[src/rtl/buzzer_pkg.sv]
// ============================================================================
//  Module      : buzzer_pkg
//  Description : Shared bus constants, prefetcher state type and note fields.
//  Revision    : 1.0
// ============================================================================
`default_nettype none

package buzzer_pkg;

  localparam logic [1:0] HTRANS_IDLE   = 2'b00;
  localparam logic [1:0] HTRANS_NONSEQ = 2'b10;

  localparam int BEAT_W = 4;
  localparam int TUNE_W = 8;
  localparam int NOTE_W = 16;

  typedef enum logic [2:0] {
    S_IDLE       = 3'd0,
    S_ADDR       = 3'd1,
    S_DATA       = 3'd2,
    S_WAIT_SPACE = 3'd3,
    S_DRAIN      = 3'd4
  } state_e;

endpackage

`default_nettype wire

[src/rtl/note_fifo.sv]
// ============================================================================
//  Module      : note_fifo
//  Description : Power-of-two note FIFO with flush and free-entry count.
//  Revision    : 1.0
// ============================================================================
`default_nettype none

module note_fifo #(
  parameter int DEPTH = 4,
  parameter int WIDTH = 16
) (
  input  logic                     clk,
  input  logic                     rst,
  input  logic                     push,
  input  logic [WIDTH-1:0]         push_data,
  input  logic                     pop,
  input  logic                     flush,
  output logic [WIDTH-1:0]         pop_data,
  output logic                     full,
  output logic                     empty,
  output logic [$clog2(DEPTH):0]   free
);

  localparam int AW = $clog2(DEPTH);
  localparam int CW = AW + 1;

  logic [WIDTH-1:0] mem_q [0:DEPTH-1];
  logic [AW-1:0]    wr_q, wr_d, rd_q, rd_d;
  logic [CW-1:0]    cnt_q, cnt_d;
  logic             do_push, do_pop;

  assign full     = (cnt_q == CW'(DEPTH));
  assign empty    = (cnt_q == '0);
  assign free     = CW'(DEPTH) - cnt_q;
  assign pop_data = empty ? '0 : mem_q[rd_q];

  always_comb begin
    // A simultaneous pop frees the slot the push needs, even when full.
    do_push = push & (~full | pop);
    do_pop  = pop & ~empty;
    wr_d    = wr_q;
    rd_d    = rd_q;
    cnt_d   = cnt_q;
    if (flush) begin
      wr_d  = '0;
      rd_d  = '0;
      cnt_d = '0;
    end else begin
      if (do_push) wr_d = wr_q + AW'(1);
      if (do_pop)  rd_d = rd_q + AW'(1);
      case ({do_push, do_pop})
        2'b10:   cnt_d = cnt_q + CW'(1);
        2'b01:   cnt_d = cnt_q - CW'(1);
        default: cnt_d = cnt_q;
      endcase
    end
  end

  always_ff @(posedge clk or posedge rst) begin
    if (rst) begin
      wr_q  <= '0;
      rd_q  <= '0;
      cnt_q <= '0;
    end else begin
      wr_q  <= wr_d;
      rd_q  <= rd_d;
      cnt_q <= cnt_d;
    end
  end

  always_ff @(posedge clk) begin
    if (do_push && !flush) mem_q[wr_q] <= push_data;
  end

endmodule

`default_nettype wire

[src/rtl/note_prefetch.sv]
// ============================================================================
//  Module      : note_prefetch
//  Description : AHB-Lite song-note prefetcher feeding a note FIFO.
//                Looping is built only with NOTE_PREFETCH_LOOP_EN defined.
//  Revision    : 1.0
// ============================================================================
`default_nettype none

module note_prefetch
  import buzzer_pkg::*;
#(
  parameter int          DEPTH    = 4,
  parameter logic [15:0] END_NOTE = 16'h0000
) (
  input  logic        clk,
  input  logic        rst,
  input  logic        start,
  input  logic        stop,
  input  logic [31:0] base_addr,
  input  logic        loop_en,
  output logic [31:0] HADDR,
  output logic [1:0]  HTRANS,
  output logic        HWRITE,
  input  logic [31:0] HRDATA,
  input  logic        HREADY,
  output logic        note_valid,
  input  logic        note_ready,
  output logic [15:0] note_data,
  output logic        busy,
  output logic        song_end
);

  localparam int             CW        = $clog2(DEPTH) + 1;
  localparam logic [CW-1:0]  FREE_PAIR = CW'(2);
  localparam logic [CW:0]    ROOM_PAIR = (CW+1)'(2);
  localparam logic [CW:0]    ROOM_WORD = (CW+1)'(3);

  state_e        state_q, state_d;
  logic [31:0]   ptr_q, ptr_d;
  logic [31:0]   haddr_q, haddr_d;
  logic          hi_pend_q, hi_pend_d;
  logic [15:0]   hi_note_q, hi_note_d;
  logic          stop_pend_q, stop_pend_d;

  logic          fifo_push, fifo_pop, fifo_flush, fifo_empty, unused_fifo_full;
  logic [15:0]   push_data;
  logic [CW-1:0] fifo_free;
  logic [CW:0]   room;
  logic          end_hit;

  note_fifo #(
    .DEPTH (DEPTH),
    .WIDTH (NOTE_W)
  ) u_fifo (
    .clk       (clk),
    .rst       (rst),
    .push      (fifo_push),
    .push_data (push_data),
    .pop       (fifo_pop),
    .flush     (fifo_flush),
    .pop_data  (note_data),
    .full      (unused_fifo_full),
    .empty     (fifo_empty),
    .free      (fifo_free)
  );

  assign note_valid = ~fifo_empty;
  assign fifo_pop   = note_valid & note_ready;
  assign room       = {1'b0, fifo_free} + {{CW{1'b0}}, fifo_pop};
  assign HADDR      = haddr_q;
  assign HTRANS     = (state_q == S_ADDR) ? HTRANS_NONSEQ : HTRANS_IDLE;
  assign HWRITE     = 1'b0;
  assign busy       = (state_q != S_IDLE);

`ifndef NOTE_PREFETCH_LOOP_EN
  logic unused_loop_en;
  assign unused_loop_en = loop_en;
`endif

  always_comb begin
    state_d     = state_q;
    ptr_d       = ptr_q;
    hi_pend_d   = hi_pend_q;
    hi_note_d   = hi_note_q;
    stop_pend_d = stop_pend_q;
    fifo_push   = 1'b0;
    push_data   = HRDATA[15:0];
    fifo_flush  = 1'b0;
    song_end    = 1'b0;
    end_hit     = 1'b0;

    if (start) begin
      fifo_flush  = 1'b1;
      ptr_d       = base_addr;
      hi_pend_d   = 1'b0;
      stop_pend_d = 1'b0;
      state_d     = S_ADDR;
    end else if (stop) begin
      fifo_flush = 1'b1;
      hi_pend_d  = 1'b0;
      // An outstanding data phase must still see HREADY before the bus is released.
      if (state_q == S_DATA && !hi_pend_q && !HREADY) begin
        stop_pend_d = 1'b1;
      end else begin
        stop_pend_d = 1'b0;
        state_d     = S_IDLE;
      end
    end else begin
      case (state_q)
        S_ADDR: if (HREADY) state_d = S_DATA;
        S_DATA: begin
          if (stop_pend_q) begin
            if (HREADY) begin
              stop_pend_d = 1'b0;
              state_d     = S_IDLE;
            end
          end else if (hi_pend_q) begin
            hi_pend_d = 1'b0;
            if (hi_note_q == END_NOTE) begin
              end_hit = 1'b1;
            end else begin
              fifo_push = 1'b1;
              push_data = hi_note_q;
              ptr_d     = ptr_q + 32'd4;
              state_d   = (room >= ROOM_WORD) ? S_ADDR : S_WAIT_SPACE;
            end
          end else if (HREADY) begin
            if (HRDATA[15:0] == END_NOTE) begin
              end_hit = 1'b1;
            end else begin
              fifo_push = 1'b1;
              hi_note_d = HRDATA[31:16];
              hi_pend_d = 1'b1;
            end
          end
        end
        S_WAIT_SPACE: if (fifo_free >= FREE_PAIR) state_d = S_ADDR;
        S_DRAIN: begin
          if (fifo_empty) begin
            song_end = 1'b1;
            state_d  = S_IDLE;
          end
        end
        default: state_d = state_q;
      endcase

      if (end_hit) begin
`ifdef NOTE_PREFETCH_LOOP_EN
        if (loop_en) begin
          ptr_d   = base_addr;
          state_d = (room >= ROOM_PAIR) ? S_ADDR : S_WAIT_SPACE;
        end else begin
          state_d = S_DRAIN;
        end
`else
        state_d = S_DRAIN;
`endif
      end
    end

    haddr_d = (state_d == S_ADDR) ? ptr_d : haddr_q;
  end

  always_ff @(posedge clk or posedge rst) begin
    if (rst) begin
      state_q     <= S_IDLE;
      ptr_q       <= '0;
      haddr_q     <= '0;
      hi_pend_q   <= 1'b0;
      hi_note_q   <= '0;
      stop_pend_q <= 1'b0;
    end else begin
      state_q     <= state_d;
      ptr_q       <= ptr_d;
      haddr_q     <= haddr_d;
      hi_pend_q   <= hi_pend_d;
      hi_note_q   <= hi_note_d;
      stop_pend_q <= stop_pend_d;
    end
  end

endmodule

`default_nettype wire

[config.mk]
export PLATFORM = ihp-sg13g2
export DESIGN_NAME = note_prefetch
export DESIGN_NICKNAME = d
export VERILOG_FILES = /design/src/rtl/buzzer_pkg.sv /design/src/rtl/note_fifo.sv /design/src/rtl/note_prefetch.sv
export SDC_FILE = /design/constraint.sdc
export NUM_CORES = 1
export LEC_CHECK = 0
export ABC_AREA = 0
export BUFFER_PORTS_ARGS = -buffer_cell sg13g2_buf_2
export CORE_UTILIZATION = 47
export DETAILED_ROUTE_END_ITERATION = 6
export PLACE_DENSITY_LB_ADDON = 0.12
export SYNTH_ARGS = -nofsm -noshare
export SYNTH_HDL_FRONTEND = slang
export SYNTH_SLANG_ARGS = --single-unit
[constraint.sdc]
create_clock -name clk -period 3.8 [get_ports clk]
set_input_delay 0.38 -clock clk [delete_from_list [all_inputs] [get_ports clk]]
set_output_delay 0.38 -clock clk [all_outputs]
set_load 0.1 [all_outputs]
**Word level (Yosys, flattened, before mapping)**

Memories as Yosys holds them, arrays and structs flattened.
Index checks and enable logic that the tools add are counted.

- Bits of input ports: 71
- Output and inout port bits: 54
- Memories kept: 1
- Bits in registers: 92
- Memory bits (writable): 64
- Word-level logic and storage cells: 123

Memories:

| memory | depth | bits a word | read ports | clocked after memory_dff | write ports | line | RTL |
|---|---|---|---|---|---|---|---|
| u_fifo.mem_q | 4 | 16 | 1 | 0 | 1 | note_fifo.sv:27 | `logic [WIDTH-1:0] mem_q [0:DEPTH-1];` |

- Bitwise logic cells: 11
- $lt $le $gt $ge: 2
- Muxes and demuxes: 68
- $add $sub $neg: 7
- Eq/ne operators: 9
- Reductions and logical operators: 16

Operators with widths:

| kind | number |
|---|---|
| 2-to-1 mux 32 bit | 6 |
| 2-to-1 mux 16 bit | 7 |
| 2-to-1 mux 3 bit | 12 |
| 2-to-1 mux 1 bit | 35 |
| adder 32 x 3 -> 32 bit, second input constant | 1 |
| zero test 16 bit | 2 |
| 2-to-1 mux 2 bit | 6 |
| case mux 3 bit (4 select lines) | 1 |
| nonzero test 3 bit | 3 |
| NOT 1 bit | 7 |
| AND reduction 7 bit | 1 |
| equality test 3 x 1 -> 1 bit, second input constant | 2 |
| equality test 3 x 2 -> 1 bit, second input constant | 2 |
| equality test 3 bit, second input constant | 2 |
| case mux 3 bit (2 select lines) | 1 |
| adder 2 x 1 -> 2 bit, second input constant | 2 |
| adder 3 x 1 -> 4 bit | 1 |
| >= comparator 4 x 2 -> 1 bit, second input constant | 1 |
| nonzero test 2 bit | 2 |
| adder 3 x 1 -> 3 bit, second input constant | 1 |
| AND 1 bit | 3 |
| >= comparator 3 x 2 -> 1 bit, second input constant | 1 |
| logical AND 1 bit | 3 |
| zero test 1 bit | 3 |
| other kinds (8) | 8 |

**Longest topological paths before layout**

Gate-level depths: netlist of the first run.

- Word-level depth: 14
- Depth in mapped cells: 12
- Gate-level depth less buffers: 6

**Hierarchy**

A second synthesis of the first run with hierarchy kept.

- Cell total of the unflattened synthesis: 649
- Area, all modules: 14004.5 um2

By module, submodules not included:

| module | instances | cells an instance | area an instance (um2) |
|---|---|---|---|
| note_prefetch | 1 | 415 | 7933.5 |
| note_fifo | 1 | 234 | 6071.0 |

**Least setup slack after synthesis of the first run**

No wires, ideal clock.

- Kind: input port to output port
- Start point: input stop
- End point: output song_end
- Arrival time: 1.886 ns
- Buffers on the path: 1
- Stages on the path: 4
- Path slack: 1.534 ns
- Path through: buf_8 -> nor2_1 -> nand2_1 -> nor4_1

- Word-level cells in the longest chain between the ends: 2

RTL lines:

| what | line | RTL |
|---|---|---|
| start: declaration | note_prefetch.sv:18 | `input logic stop,` |
| 2-to-1 mux 1 bit | note_prefetch.sv:98 | `end else if (stop) begin` |
| 2-to-1 mux 1 bit | note_prefetch.sv:92 | `if (start) begin` |
| end: declaration | note_prefetch.sv:30 | `output logic song_end` |

No other way between the ends.

**Worst setup path in the final report of the first run**

- Start point: register hi_note_q[10]
- End point: register haddr_q[1] (netlist: HADDR[1])

- Word-level cells in the longest chain between the ends: 11
- Elaborated cells on any way between the ends: 21
- Those cells by class: eq/ne (1); mux (19); reduce/logical (1)

RTL lines:

| what | line | RTL |
|---|---|---|
| start: declaration | note_prefetch.sv:42 | `logic [15:0] hi_note_q, hi_note_d;` |
| start signal: assignment | note_prefetch.sv:177 | `hi_note_q <= hi_note_d;` |
| zero test 16 bit * | note_prefetch.sv:119 | `if (hi_note_q == END_NOTE) begin` |
| 2-to-1 mux 1 bit | note_prefetch.sv:119 |  |
| 2-to-1 mux 1 bit | note_prefetch.sv:117 | `end else if (hi_pend_q) begin` |
| 2-to-1 mux 1 bit | note_prefetch.sv:112 | `if (stop_pend_q) begin` |
| 2-to-1 mux 1 bit | note_prefetch.sv:109 | `case (state_q)` |
| 2-to-1 mux 1 bit | note_prefetch.sv:98 |  |
| 2-to-1 mux 1 bit | note_prefetch.sv:92 |  |
| 2-to-1 mux 3 bit | note_prefetch.sv:147 | `if (end_hit) begin` |
| 2-to-1 mux 3 bit | note_prefetch.sv:98 |  |
| 2-to-1 mux 3 bit | note_prefetch.sv:92 |  |
| equality test 3 x 1 -> 1 bit | note_prefetch.sv:161 | `haddr_d = (state_d == S_ADDR) ? ptr_d : haddr_q;` |
| end signal: assignment | note_prefetch.sv:175 | `haddr_q <= haddr_d;` |
| end: declaration | note_prefetch.sv:40 | `logic [31:0] haddr_q, haddr_d;` |

Mark *: on every way between the ends. The rest lies on a longest branch, timed or not. The select of a mux whose other input is x is not followed.
A chain may end at the register's enable or synchronous reset.

==> results.py, run 1 <==
metrics = {
    "route": {
        "detail_route.vias_per_cell": 6.23,
        "dr.pass1.iters": 4,
        "wl_mm": 28.5,
        "drt_iter0_markers": 316,
        "drc": 0,
        "dr_total_vias": 6289,
        "drtAntennaViolNets": 0,
        "wl_per_cell_um": 28.2,
    },
    "worst_setup_path": {
        "max_stage_delay_ns": 0.39,
        "crit_top_cell": "and4_1",
        "crit_buf_inv": 2,
        "endpoint_kind": "flip-flop",
        "crit_arrival_ns": 2.65,
        "worstReg2RegEnd": "HADDR[1]",
        "path_max_fanout": 8,
        "r2r-start": "hi_note_q[10]",
        "critical_path_required_ns": 4.05,
        "crit_chain": "nor4_1 -> and4_1 -> nand4_1 -> and4_1 -> a221oi_1 -> buf_2 -> buf_1 -> mux2_1",
        "criticalPathCategory": "flip-flop to flip-flop",
        "critPathLaunch": "hi_note_q[10]",
        "cp_top_family": "simple AND/OR/NAND/NOR gates",
        "critPathCapture": "HADDR[1]",
        "cp_slowest_cell": "nor4_1",
        "reg2reg_slack_ns": 1.40,
        "cp-start-kind": "flip-flop",
        "ff2ff_path_depth": 8,
        "cp.depth": 8,
    },
    "clocking": {
        "clock_sinks": 156,
        "cts_resized": 0,
        "path_clk_slew_ns": 0.03,
        "postCtsSetupRepairBufs": 0,
        "root_buffer": "buf_8",
        "numCtsBuffers": 49,
        "ctsHoldBuffers": 0,
        "cts_buffer_depth": 3,
        "cts_tree": "done",
        "clkLatencyLatePin_ns": 0.37,
        "htree_levels": 5,
    },
    "timing": {
        "fin_worst_skew_ns": 0.00524,
        "holdWs_ns": 0.201,
        "final.setup.tns_ns": 0,
        "fmax_mhz": 416,
        "slew_headroom": 0.819,
        "rsz0062_at_grt": "no",
        "min_period_over_period": 0.632,
        "drv_fanout": 1,
        "tightestPinTransition_ns": 0.453,
        "finalSetupViolCount": 0,
        "hold_violations": 0,
        "slew_viol_final": 0,
        "layout_min_cycle_time_ns": 2.40,
    },
    "finish": {
        "mostFrequentLayoutCell": "dfrbpq_1",
        "layout_common_cells": "dfrbpq_1 (156), buf_2 (123), buf_1 (73)",
        "drive_above_1_share": 0.206,
        "nNetsFinal": 1078,
        "area_delta_synth_final_pct": 19.8,
        "diodes": 0,
    },
    "global_routing": {
        "antenna_found_initial": 0,
        "first_global_vias": 6679,
        "grt-ovfl-total": 0,
        "globalRouteTotalUtil": 0.0855,
        "grt_first_pass_wirelength_mm": 44.4,
        "grt_start_max_net_pins": 17,
    },
    "power_and_ir_drop": {
        "p_leak_nw": 919,
        "p_comb_frac": 0.107,
        "power_frac_seq": 0.510,
        "switching_power_mw": 0.955,
        "p_clk_frac": 0.383,
        "switching_share": 0.203,
        "p_int_mw": 3.75,
        "ir_drop_uv": 4440,
        "power.density_nw_per_um2": 270,
    },
    "logic_synthesis": {
        "ys_ff_latch": 156,
        "synthCells": 762,
        "synth_cell_type_count": 36,
        "synth_area_sq_um": 14500,
        "yosys_warnings": 1,
        "synth_seq_area_share": 0.526,
        "synth-main-ff-cell": "dfrbpq_1",
        "syn_area_per_cell_sq_um": 19.1,
    },
    "placed_design": {
        "place_congestion": 0.522,
        "hpwl_mm": 22.1,
        "portBuffers": 121,
    },
    "floorplan": {
        "io_pins": 125,
        "core.rowCount": 46,
        "die_w_um": 211,
        "die_area_sq_um": 44500,
        "die_h_um": 211,
        "initial_core_util": 0.477,
        "tapcell.inserted": 0,
        "coreArea_sq_um": 30500,
    },
    "hold_path": {
        "hold_path.class": "primary input to flip-flop",
        "hp-start": "base_addr[13]",
    },
    "run_status": {
        "violations": "max-fanout violations",
        "outcome": "complete, but fails checks",
    },
    "job": {
        "cap_violations": 0,
    },
}
-- layout make-up --
| class | count | area (sq um) |
|---|---|---|
| tie cells | 66 | 479 |
| fillers | 1641 | 13100 |
| multi-input cells | 512 | 5980 |
| clock buffers | 49 | 1500 |
| clock inverters | 4 | 21.8 |
| repair buffers | 196 | 1650 |
| flip-flops and latches | 156 | 7640 |
| inverters | 26 | 142 |
-- through the flow --
| step | setup WS [ns] | area, sq um | power [mW] | std cells | utilization |
|---|---|---|---|---|---|
| 2_1_floorplan | 1.53 | 15000 | 2.80 | 826 | - |
| 3_3_place_gp | 1.18 | 15900 | 2.91 | 956 | 0.521 |
| 3_5_place_dp | 1.12 | 15900 | 2.92 | 956 | 0.521 |
| 4_1_cts | 1.37 | 17400 | 4.73 | 1009 | 0.572 |
| 5_1_grt | 1.25 | 17400 | 4.84 | 1009 | 0.572 |
| 6_report | 1.40 | 17400 | 4.71 | 1009 | 0.572 |
-- power groups by stage --
stage	Clock [mW]	Sequential [mW]	Combinational, mW
detailed placement	0	2.41	0.505
global placement	0	2.41	0.499
CTS	1.83	2.40	0.506
finish	1.80	2.40	0.504
floorplan	0	2.59	0.214
global route	1.90	2.41	0.535
-- layer usage --
metal,vias to the layer above,global-route usage,wire length [um]
Metal4,0,0,431
Metal2,2915,0.216,15500
Metal1,3275,-,-
Metal5,-,0,0
Metal3,99,0.135,12500
-- kinds of logic after synthesis --
| group | Yosys count | synth area share |
|---|---|---|
| AO/OA/AOI/OAI | 125 | 0.0905 |
| XOR/XNOR | 17 | 0.0170 |
| buffers and inverters | 92 | 0.0620 |
| flip-flops | 156 | 0.526 |
| multiplexers | 68 | 0.107 |
| other | 2 | 0.000999 |
| AND/OR/NAND/NOR | 302 | 0.197 |
-- how the worst min path moves through the flow --
stage	to	slack (ns)	cells after the start
after floorplan	u_fifo.mem_q[2][0]	0.26	2
after global routing	hi_note_q[6]	0.17	2
after CTS	ptr_q[3]	0.18	3
final	ptr_q[13]	0.20	3
after global placement	u_fifo.mem_q[3][8]	0.27	2
after detailed placement	u_fifo.mem_q[2][15]	0.28	2
-- state kept, by name (all words and copies together) (netlist names) --
name / cells
HADDR: 32
hi_note_q: 16
hi_pend_q: 1
ptr_q: 32
state_q: 3
stop_pend_q: 1
u_fifo.cnt_q: 3
u_fifo.mem_q: 64
u_fifo.rd_q: 2
u_fifo.wr_q: 2
-- synthesized netlist by cell type, types with 21 or more instances --
master / n / share of area
a21oi_1: 33 / 0.021
and2_1: 25 / 0.016
buf_1: 35 / 0.017
dfrbpq_1: 156 / 0.53
inv_1: 26 / 0.0097
mux2_1: 52 / 0.065
nand2_1: 68 / 0.034
nand4_1: 24 / 0.018
nor2_1: 40 / 0.020
nor2_2: 21 / 0.016
nor3_1: 22 / 0.014
o21ai_1: 46 / 0.029
-- worst min-delay path: cells and delay by family --
family,cells,cell delay (ns)
and+or+nand+nor,1,0.04
buffers and inverters,1,0.06
AOI/OAI and AO/OA,1,0.05
Power figures use the tool's default switching activity.
==> inputs of run 2 (changes only) <==
- ABC_AREA: 0 -> 1
- clock period: 3.8 -> 2.2 ns (I/O delays scaled with it)
==> run 2 against run 1 <==
Against the previous run:
- the run still ends with max-fanout violations unresolved
- sequential power up 73%
- critical path depth grew 6
- clock skew about the same
- final area down 0.40%
- via count rose by 2.4%
- global-route usage decreased by 0.16 points
- non-clock buffer count up 12
- clock-buffer cell count is the same
- sequential cell count did not move
- worst hold slack lost 0.16 ns
- largest power group unchanged
==> results.py, run 2 <==
metrics = {
    "clocking": {
        "cts_buffer_depth": 3,
        "cts_resized": 0,
        "cts_tree": "done",
        "postCtsSetupRepairBufs": 0,
        "htree_levels": 5,
        "root_buffer": "buf_8",
        "ctsHoldBuffers": 0,
        "path_clk_slew_ns": 0.03,
        "clkLatencyLatePin_ns": 0.37,
        "clock_sinks": 156,
        "numCtsBuffers": 49,
    },
    "worst_setup_path": {
        "crit_buf_inv": 5,
        "path_max_fanout": 8,
        "endpoint_kind": "flip-flop",
        "cp_top_family": "simple AND/OR/NAND/NOR gates",
        "crit_top_cell": "nor2_2",
        "crit_arrival_ns": 2.26,
        "max_stage_delay_ns": 0.26,
        "cp_slowest_cell": "nand3_1",
        "crit_chain": "inv_2 -> nor2_2 -> nand3_1 -> nor2_2 -> nand3_1 -> inv_8 -> nand2_1 -> a22oi_1 -> buf_2 -> inv_2 -> nor2_2 -> nand2_2 -> buf_1 -> o21ai_1",
        "cp-start-kind": "flip-flop",
        "critical_path_required_ns": 2.43,
        "criticalPathCategory": "flip-flop to flip-flop",
    },
    "run_status": {
        "outcome": "complete, but fails checks",
        "violations": "max-fanout violations",
    },
    "route": {
        "dr_total_vias": 6443,
        "route.metal3.wl_mm": 11.5,
        "wl_mm": 26.8,
        "drt_iter0_markers": 230,
        "route.metal4.wl_um": 422,
        "wl_metal2_mm": 15.0,
        "drc": 0,
        "dr.pass1.iters": 4,
        "detail_route.vias_per_cell": 5.46,
        "drtAntennaViolNets": 0,
        "wl_per_cell_um": 22.7,
    },
    "global_routing": {
        "first_global_vias": 6666,
        "antenna_found_initial": 0,
        "globalRouteTotalUtil": 0.0840,
        "grt_first_pass_wirelength_mm": 41.7,
        "grt_start_max_net_pins": 17,
        "grt-ovfl-total": 0,
    },
    "timing": {
        "min_period_over_period": 0.921,
        "fin_worst_skew_ns": 0.00557,
        "rsz0062_at_grt": "no",
        "finalSetupViolCount": 0,
        "slew_headroom": 0.874,
        "final.setup.tns_ns": 0,
        "hold_violations": 0,
        "tightestPinTransition_ns": 0.316,
        "layout_min_cycle_time_ns": 2.03,
        "fmax_mhz": 494,
        "drv_fanout": 1,
        "slew_viol_final": 0,
    },
    "logic_synthesis": {
        "yosysMostFrequentCell": "nand2_1",
        "synth-main-ff-cell": "dfrbpq_1",
        "synth_area_leaders": "dfrbpq_1 (54%), o21ai_1 (8.3%), nand2_1 (8.3%)",
        "synth_seq_area_share": 0.544,
        "yosys_warnings": 1,
        "yosysTopAreaCell": "dfrbpq_1",
        "synth_cell_type_count": 31,
        "syn_area_per_cell_sq_um": 15.5,
        "synth_top_area_share": 0.544,
        "synthCells": 906,
        "synth_common_cells": "nand2_1 (161), dfrbpq_1 (156), o21ai_1 (129)",
        "synth_area_sq_um": 14000,
        "ys_ff_latch": 156,
    },
    "floorplan": {
        "die_area_sq_um": 43200,
        "tapcell.inserted": 0,
        "initial_core_util": 0.479,
        "io_pins": 125,
        "core.rowCount": 45,
        "coreArea_sq_um": 29300,
        "die_h_um": 208,
        "die_w_um": 208,
    },
    "placed_design": {
        "place_inst": 1126,
        "place_congestion": 0.529,
        "dpl-instance-area_sq_um": 15800,
        "portBuffers": 121,
        "hpwl_mm": 20.7,
    },
    "power_and_ir_drop": {
        "switching_share": 0.219,
        "p_leak_nw": 845,
        "ir_drop_uv": 7500,
        "p_comb_frac": 0.127,
        "switching_power_mw": 1.82,
        "p_int_mw": 6.51,
        "power.density_nw_per_um2": 480,
        "power_frac_seq": 0.500,
        "p_clk_frac": 0.374,
    },
    "hold_path": {
        "hold_path.class": "primary input to flip-flop",
    },
    "finish": {
        "n_fill_cell": 1603,
        "layout_common_cells": "nand2_1 (161), dfrbpq_1 (156), o21ai_1 (129)",
        "largest_register_ffs": 64,
        "diodes": 0,
        "seqCellArea_sq_um": 7640,
        "regMostFlops": "u_fifo.mem_q",
        "drive_above_1_share": 0.157,
        "nNetsFinal": 1250,
        "design_area_sq_um": 17300,
        "area_delta_synth_final_pct": 23.5,
        "mostFrequentLayoutCell": "nand2_1",
        "multi_input_comb_area_sq_um": 5400,
        "finalNonFillerCells": 1181,
    },
    "job": {
        "cap_violations": 0,
    },
}
[run 2: changes by cell type in the layout (fill, tap and decap cells not counted), moves of 27 or more]
cell      delta
nand2_1     +93
a21oi_1     +27
nand2b_1    +29
mux2_1      -33
inv_1       +69
o21ai_1     +83
nand3_1     +28
[run 2: logic make-up (layout without fill, tap and decap cells)]
kind of cell           after synthesis  count (layout)  synth area share
flip-flops                         156             156             0.544
AND/OR/NAND/NOR                    350             350             0.201
other                                2              66           0.00103
AO/OA/AOI/OAI                      213             213             0.141
multiplexers                        19              19            0.0246
buffers and inverters              149             360            0.0700
XOR/XNOR                            17              17            0.0176
[run 2: final cells by class]
type,count,area share
Sequential cell,156,0.441
Multi-Input combinational cell,599,0.311
Timing Repair Buffer,208,0.100
Clock buffer,49,0.0867
Inverter,99,0.0321
Tie cell,66,0.0276
Clock inverter,4,0.00126
[run 2: path summary, 6_finish.rpt]
check	start	end	slack, ns	cells past startpoint
max in group asynchronous	rst	HADDR[30]	1.45	4
min in group asynchronous	rst	ptr_q[6]	0.22	2
hold reg to reg	u_fifo.mem_q[0][9]	u_fifo.mem_q[0][9]	0.28	2
setup reg to reg	state_q[1]	u_fifo.mem_q[3][9]	0.17	14
hold / removal	HRDATA[31]	hi_note_q[15]	0.04	2
setup / recovery	state_q[1]	u_fifo.mem_q[3][9]	0.17	14
[run 2: power by group through the flow]
stage          registers (mW)  clock network (mW)  logic, mW
3_3_place_gp             4.19                   0       1.05
2_1_floorplan            4.47                   0      0.506
5_1_grt                  4.18                3.27       1.14
3_5_place_dp             4.19                   0       1.06
4_1_cts                  4.16                3.15       1.06
6_report                 4.16                3.11       1.06
[run 2: per-layer routing]
metal / up-vias / track usage / share of wire
Metal2: 2812 / 0.209 / 0.56
Metal5: - / 0 / 0
Metal1: 3571 / - / -
Metal4: 0 / 0.00195 / 0.016
Metal3: 60 / 0.133 / 0.43
[run 2: per-stage QoR]
stage / total power [mW] / hold slack, ns / setup WS [ns] / utilization
after floorplan: 4.98 / 0.265 / 0.109 / -
after global placement: 5.24 / 0.274 / 0.203 / 0.539
after detailed placement: 5.25 / 0.278 / 0.141 / 0.539
after CTS: 8.37 / 0.0180 / 0.127 / 0.591
after global routing: 8.58 / 0.00785 / 0.00541 / 0.592
final: 8.33 / 0.0408 / 0.174 / 0.592
==> inputs of run 3 (changes only) <==
- CORE_UTILIZATION: 47 -> 33
- PLACE_DENSITY: not set -> 0.56
- PLACE_DENSITY_LB_ADDON: 0.12 -> not set
==> run 3 against run 2 <==
Against the previous run:
- the flow still finishes with violations (max-fanout violations)
- global-route usage shrank 1.7 points
- worst hold slack is essentially flat
- utilization shrank 18 points
- setup slack gained 0.084 ns
- sequential share of layout area shrank 0.33 points
- fmax grew 4.3%
- critical endpoint is now note_data[11]
- register-to-register slack gained 0.08 ns
- largest cell class unchanged
- sequential power is essentially flat
- largest power group unchanged
- final cell count grew 0.85%
==> results.py, run 3 (synthesized netlist as in run 2, its figures left out) <==
metrics = {
    "run_status": {
        "outcome": "complete, but fails checks",
        "violations": "max-fanout violations",
    },
    "floorplan": {
        "tapcell.inserted": 0,
        "die_w_um": 241,
        "initial_core_util": 0.334,
        "core.rowCount": 54,
        "die_area_sq_um": 58200,
        "io_pins": 125,
        "die_h_um": 241,
        "coreArea_sq_um": 42000,
    },
    "worst_setup_path": {
        "ff2ff_path_depth": 15,
        "worstReg2RegEnd": "HADDR[29]",
        "endpoint_kind": "output port",
        "r2r-start": "state_q[1]",
        "reg2reg_slack_ns": 0.26,
        "cp-start-kind": "flip-flop",
        "crit_arrival_ns": 1.72,
        "critPathLaunch": "u_fifo.cnt_q[1]",
        "critPathCapture": "note_data[11]",
        "path_max_fanout": 8,
        "criticalPathCategory": "flip-flop to output port",
        "critical_path_required_ns": 1.98,
    },
    "route": {
        "wl_per_cell_um": 24.3,
        "dr.pass1.iters": 4,
        "drtAntennaViolNets": 0,
        "detail_route.vias_per_cell": 5.52,
        "dr_total_vias": 6569,
        "wl_mm": 28.9,
        "drc": 0,
        "drt_iter0_markers": 344,
    },
    "clocking": {
        "htree_levels": 5,
        "cts_tree": "done",
        "cts_buffer_depth": 3,
        "root_buffer": "buf_8",
        "path_clk_slew_ns": 0.03,
        "clkLatencyLatePin_ns": 0.37,
        "clock_sinks": 156,
        "ctsHoldBuffers": 0,
        "numCtsBuffers": 49,
    },
    "placed_design": {
        "place_congestion": 0.518,
        "hpwl_mm": 22.4,
        "place_inst": 1133,
        "portBuffers": 121,
    },
    "global_routing": {
        "first_global_vias": 7017,
        "grt_first_pass_wirelength_mm": 45.2,
        "grt-ovfl-total": 0,
        "globalRouteTotalUtil": 0.0671,
        "grt_start_max_net_pins": 17,
        "antenna_found_initial": 0,
    },
    "timing": {
        "fin_worst_skew_ns": 0.00461,
        "layout_min_cycle_time_ns": 1.94,
        "fmax_mhz": 515,
        "hold_violations": 0,
        "drv_fanout": 1,
        "rsz0062_at_grt": "no",
        "slew_headroom": 0.884,
        "final.setup.tns_ns": 0,
        "min_period_over_period": 0.882,
        "slew_viol_final": 0,
        "tightestPinTransition_ns": 0.292,
        "finalSetupViolCount": 0,
    },
    "finish": {
        "regMostFlops": "u_fifo.mem_q",
        "largest_register_ffs": 64,
        "finalNonFillerCells": 1191,
        "diodes": 0,
        "n_fill_cell": 2639,
        "nNetsFinal": 1260,
        "layout_common_cells": "nand2_1 (161), dfrbpq_1 (156), o21ai_1 (129)",
        "mostFrequentLayoutCell": "nand2_1",
        "fin_util": 0.416,
        "area_delta_synth_final_pct": 24.4,
        "drive_above_1_share": 0.164,
    },
    "hold_path": {
        "hold_path.class": "primary input to flip-flop",
    },
    "power_and_ir_drop": {
        "p_leak_nw": 1630,
        "ir_drop_uv": 5620,
        "power.density_nw_per_um2": 479,
    },
    "job": {
        "cap_violations": 0,
    },
}
-- run 3: critical path, cell delays in order (launching register included) --
cell and delay [ns]:
dfrbpq_1 0.20, nor2_1 0.12, inv_1 0.07, nor2_1 0.11, buf_1 0.21, buf_1 0.16
buf_1 0.19, a21oi_1 0.08, buf_2 0.21
-- run 3: repair_timing --
action / 4_1_cts / 5_1_grt
resized for setup: 0 / 0
setup buffers: 0 / 5
endpoints found under the setup margin: 0 / 41
-- run 3: layer usage --
metal	track usage	vias to the layer above	wire length [um]
Metal1	-	3587	-
Metal4	0	0	350
Metal3	0.112	67	13200
Metal5	0	-	0
Metal2	0.161	2915	15300
-- run 3: how the worst min path moves through the flow --
| stage | start | to | cells past startpoint | slack (ns) |
|---|---|---|---|---|
| after global placement | u_fifo.mem_q[1][11] | u_fifo.mem_q[1][11] | 2 | 0.28 |
| after detailed placement | u_fifo.mem_q[1][15] | u_fifo.mem_q[1][15] | 2 | 0.28 |
| after floorplan | u_fifo.mem_q[1][10] | u_fifo.mem_q[1][10] | 2 | 0.27 |
| after global routing | base_addr[20] | ptr_q[20] | 3 | 0.008 |
| after CTS | HRDATA[16] | hi_note_q[0] | 2 | 0.01 |
| final | base_addr[18] | ptr_q[18] | 3 | 0.04 |
-- run 3: metrics by stage --
stage	worst slack, ns	instance area, sq um	total power [mW]	hold WS, ns
after global routing	0.0261	17500	8.69	0.00788
final	0.259	17500	8.38	0.0411
after global placement	0.184	15900	5.26	0.276
after floorplan	0.109	14500	4.98	0.265
after CTS	0.115	17400	8.45	0.0144
after detailed placement	0.119	15900	5.27	0.279
-- run 3: final cells by class --
| type | instances | area (sq um) | area share |
|---|---|---|---|
| inverter | 99 | 557 | 0.0319 |
| sequential | 156 | 7640 | 0.437 |
| timing repair buffer | 218 | 1870 | 0.107 |
| multi-input combinational | 599 | 5400 | 0.309 |
| clock inverter | 4 | 21.8 | 0.00125 |
| tie | 66 | 479 | 0.0274 |
| clock buffer | 49 | 1500 | 0.0861 |
-- run 3: power breakdown --
group	switching [mW]	internal, mW	total (mW)
registers	0.0851	4.08	4.16
clock network	0.983	2.16	3.14
logic	0.793	0.274	1.07
total	1.86	6.51	8.38
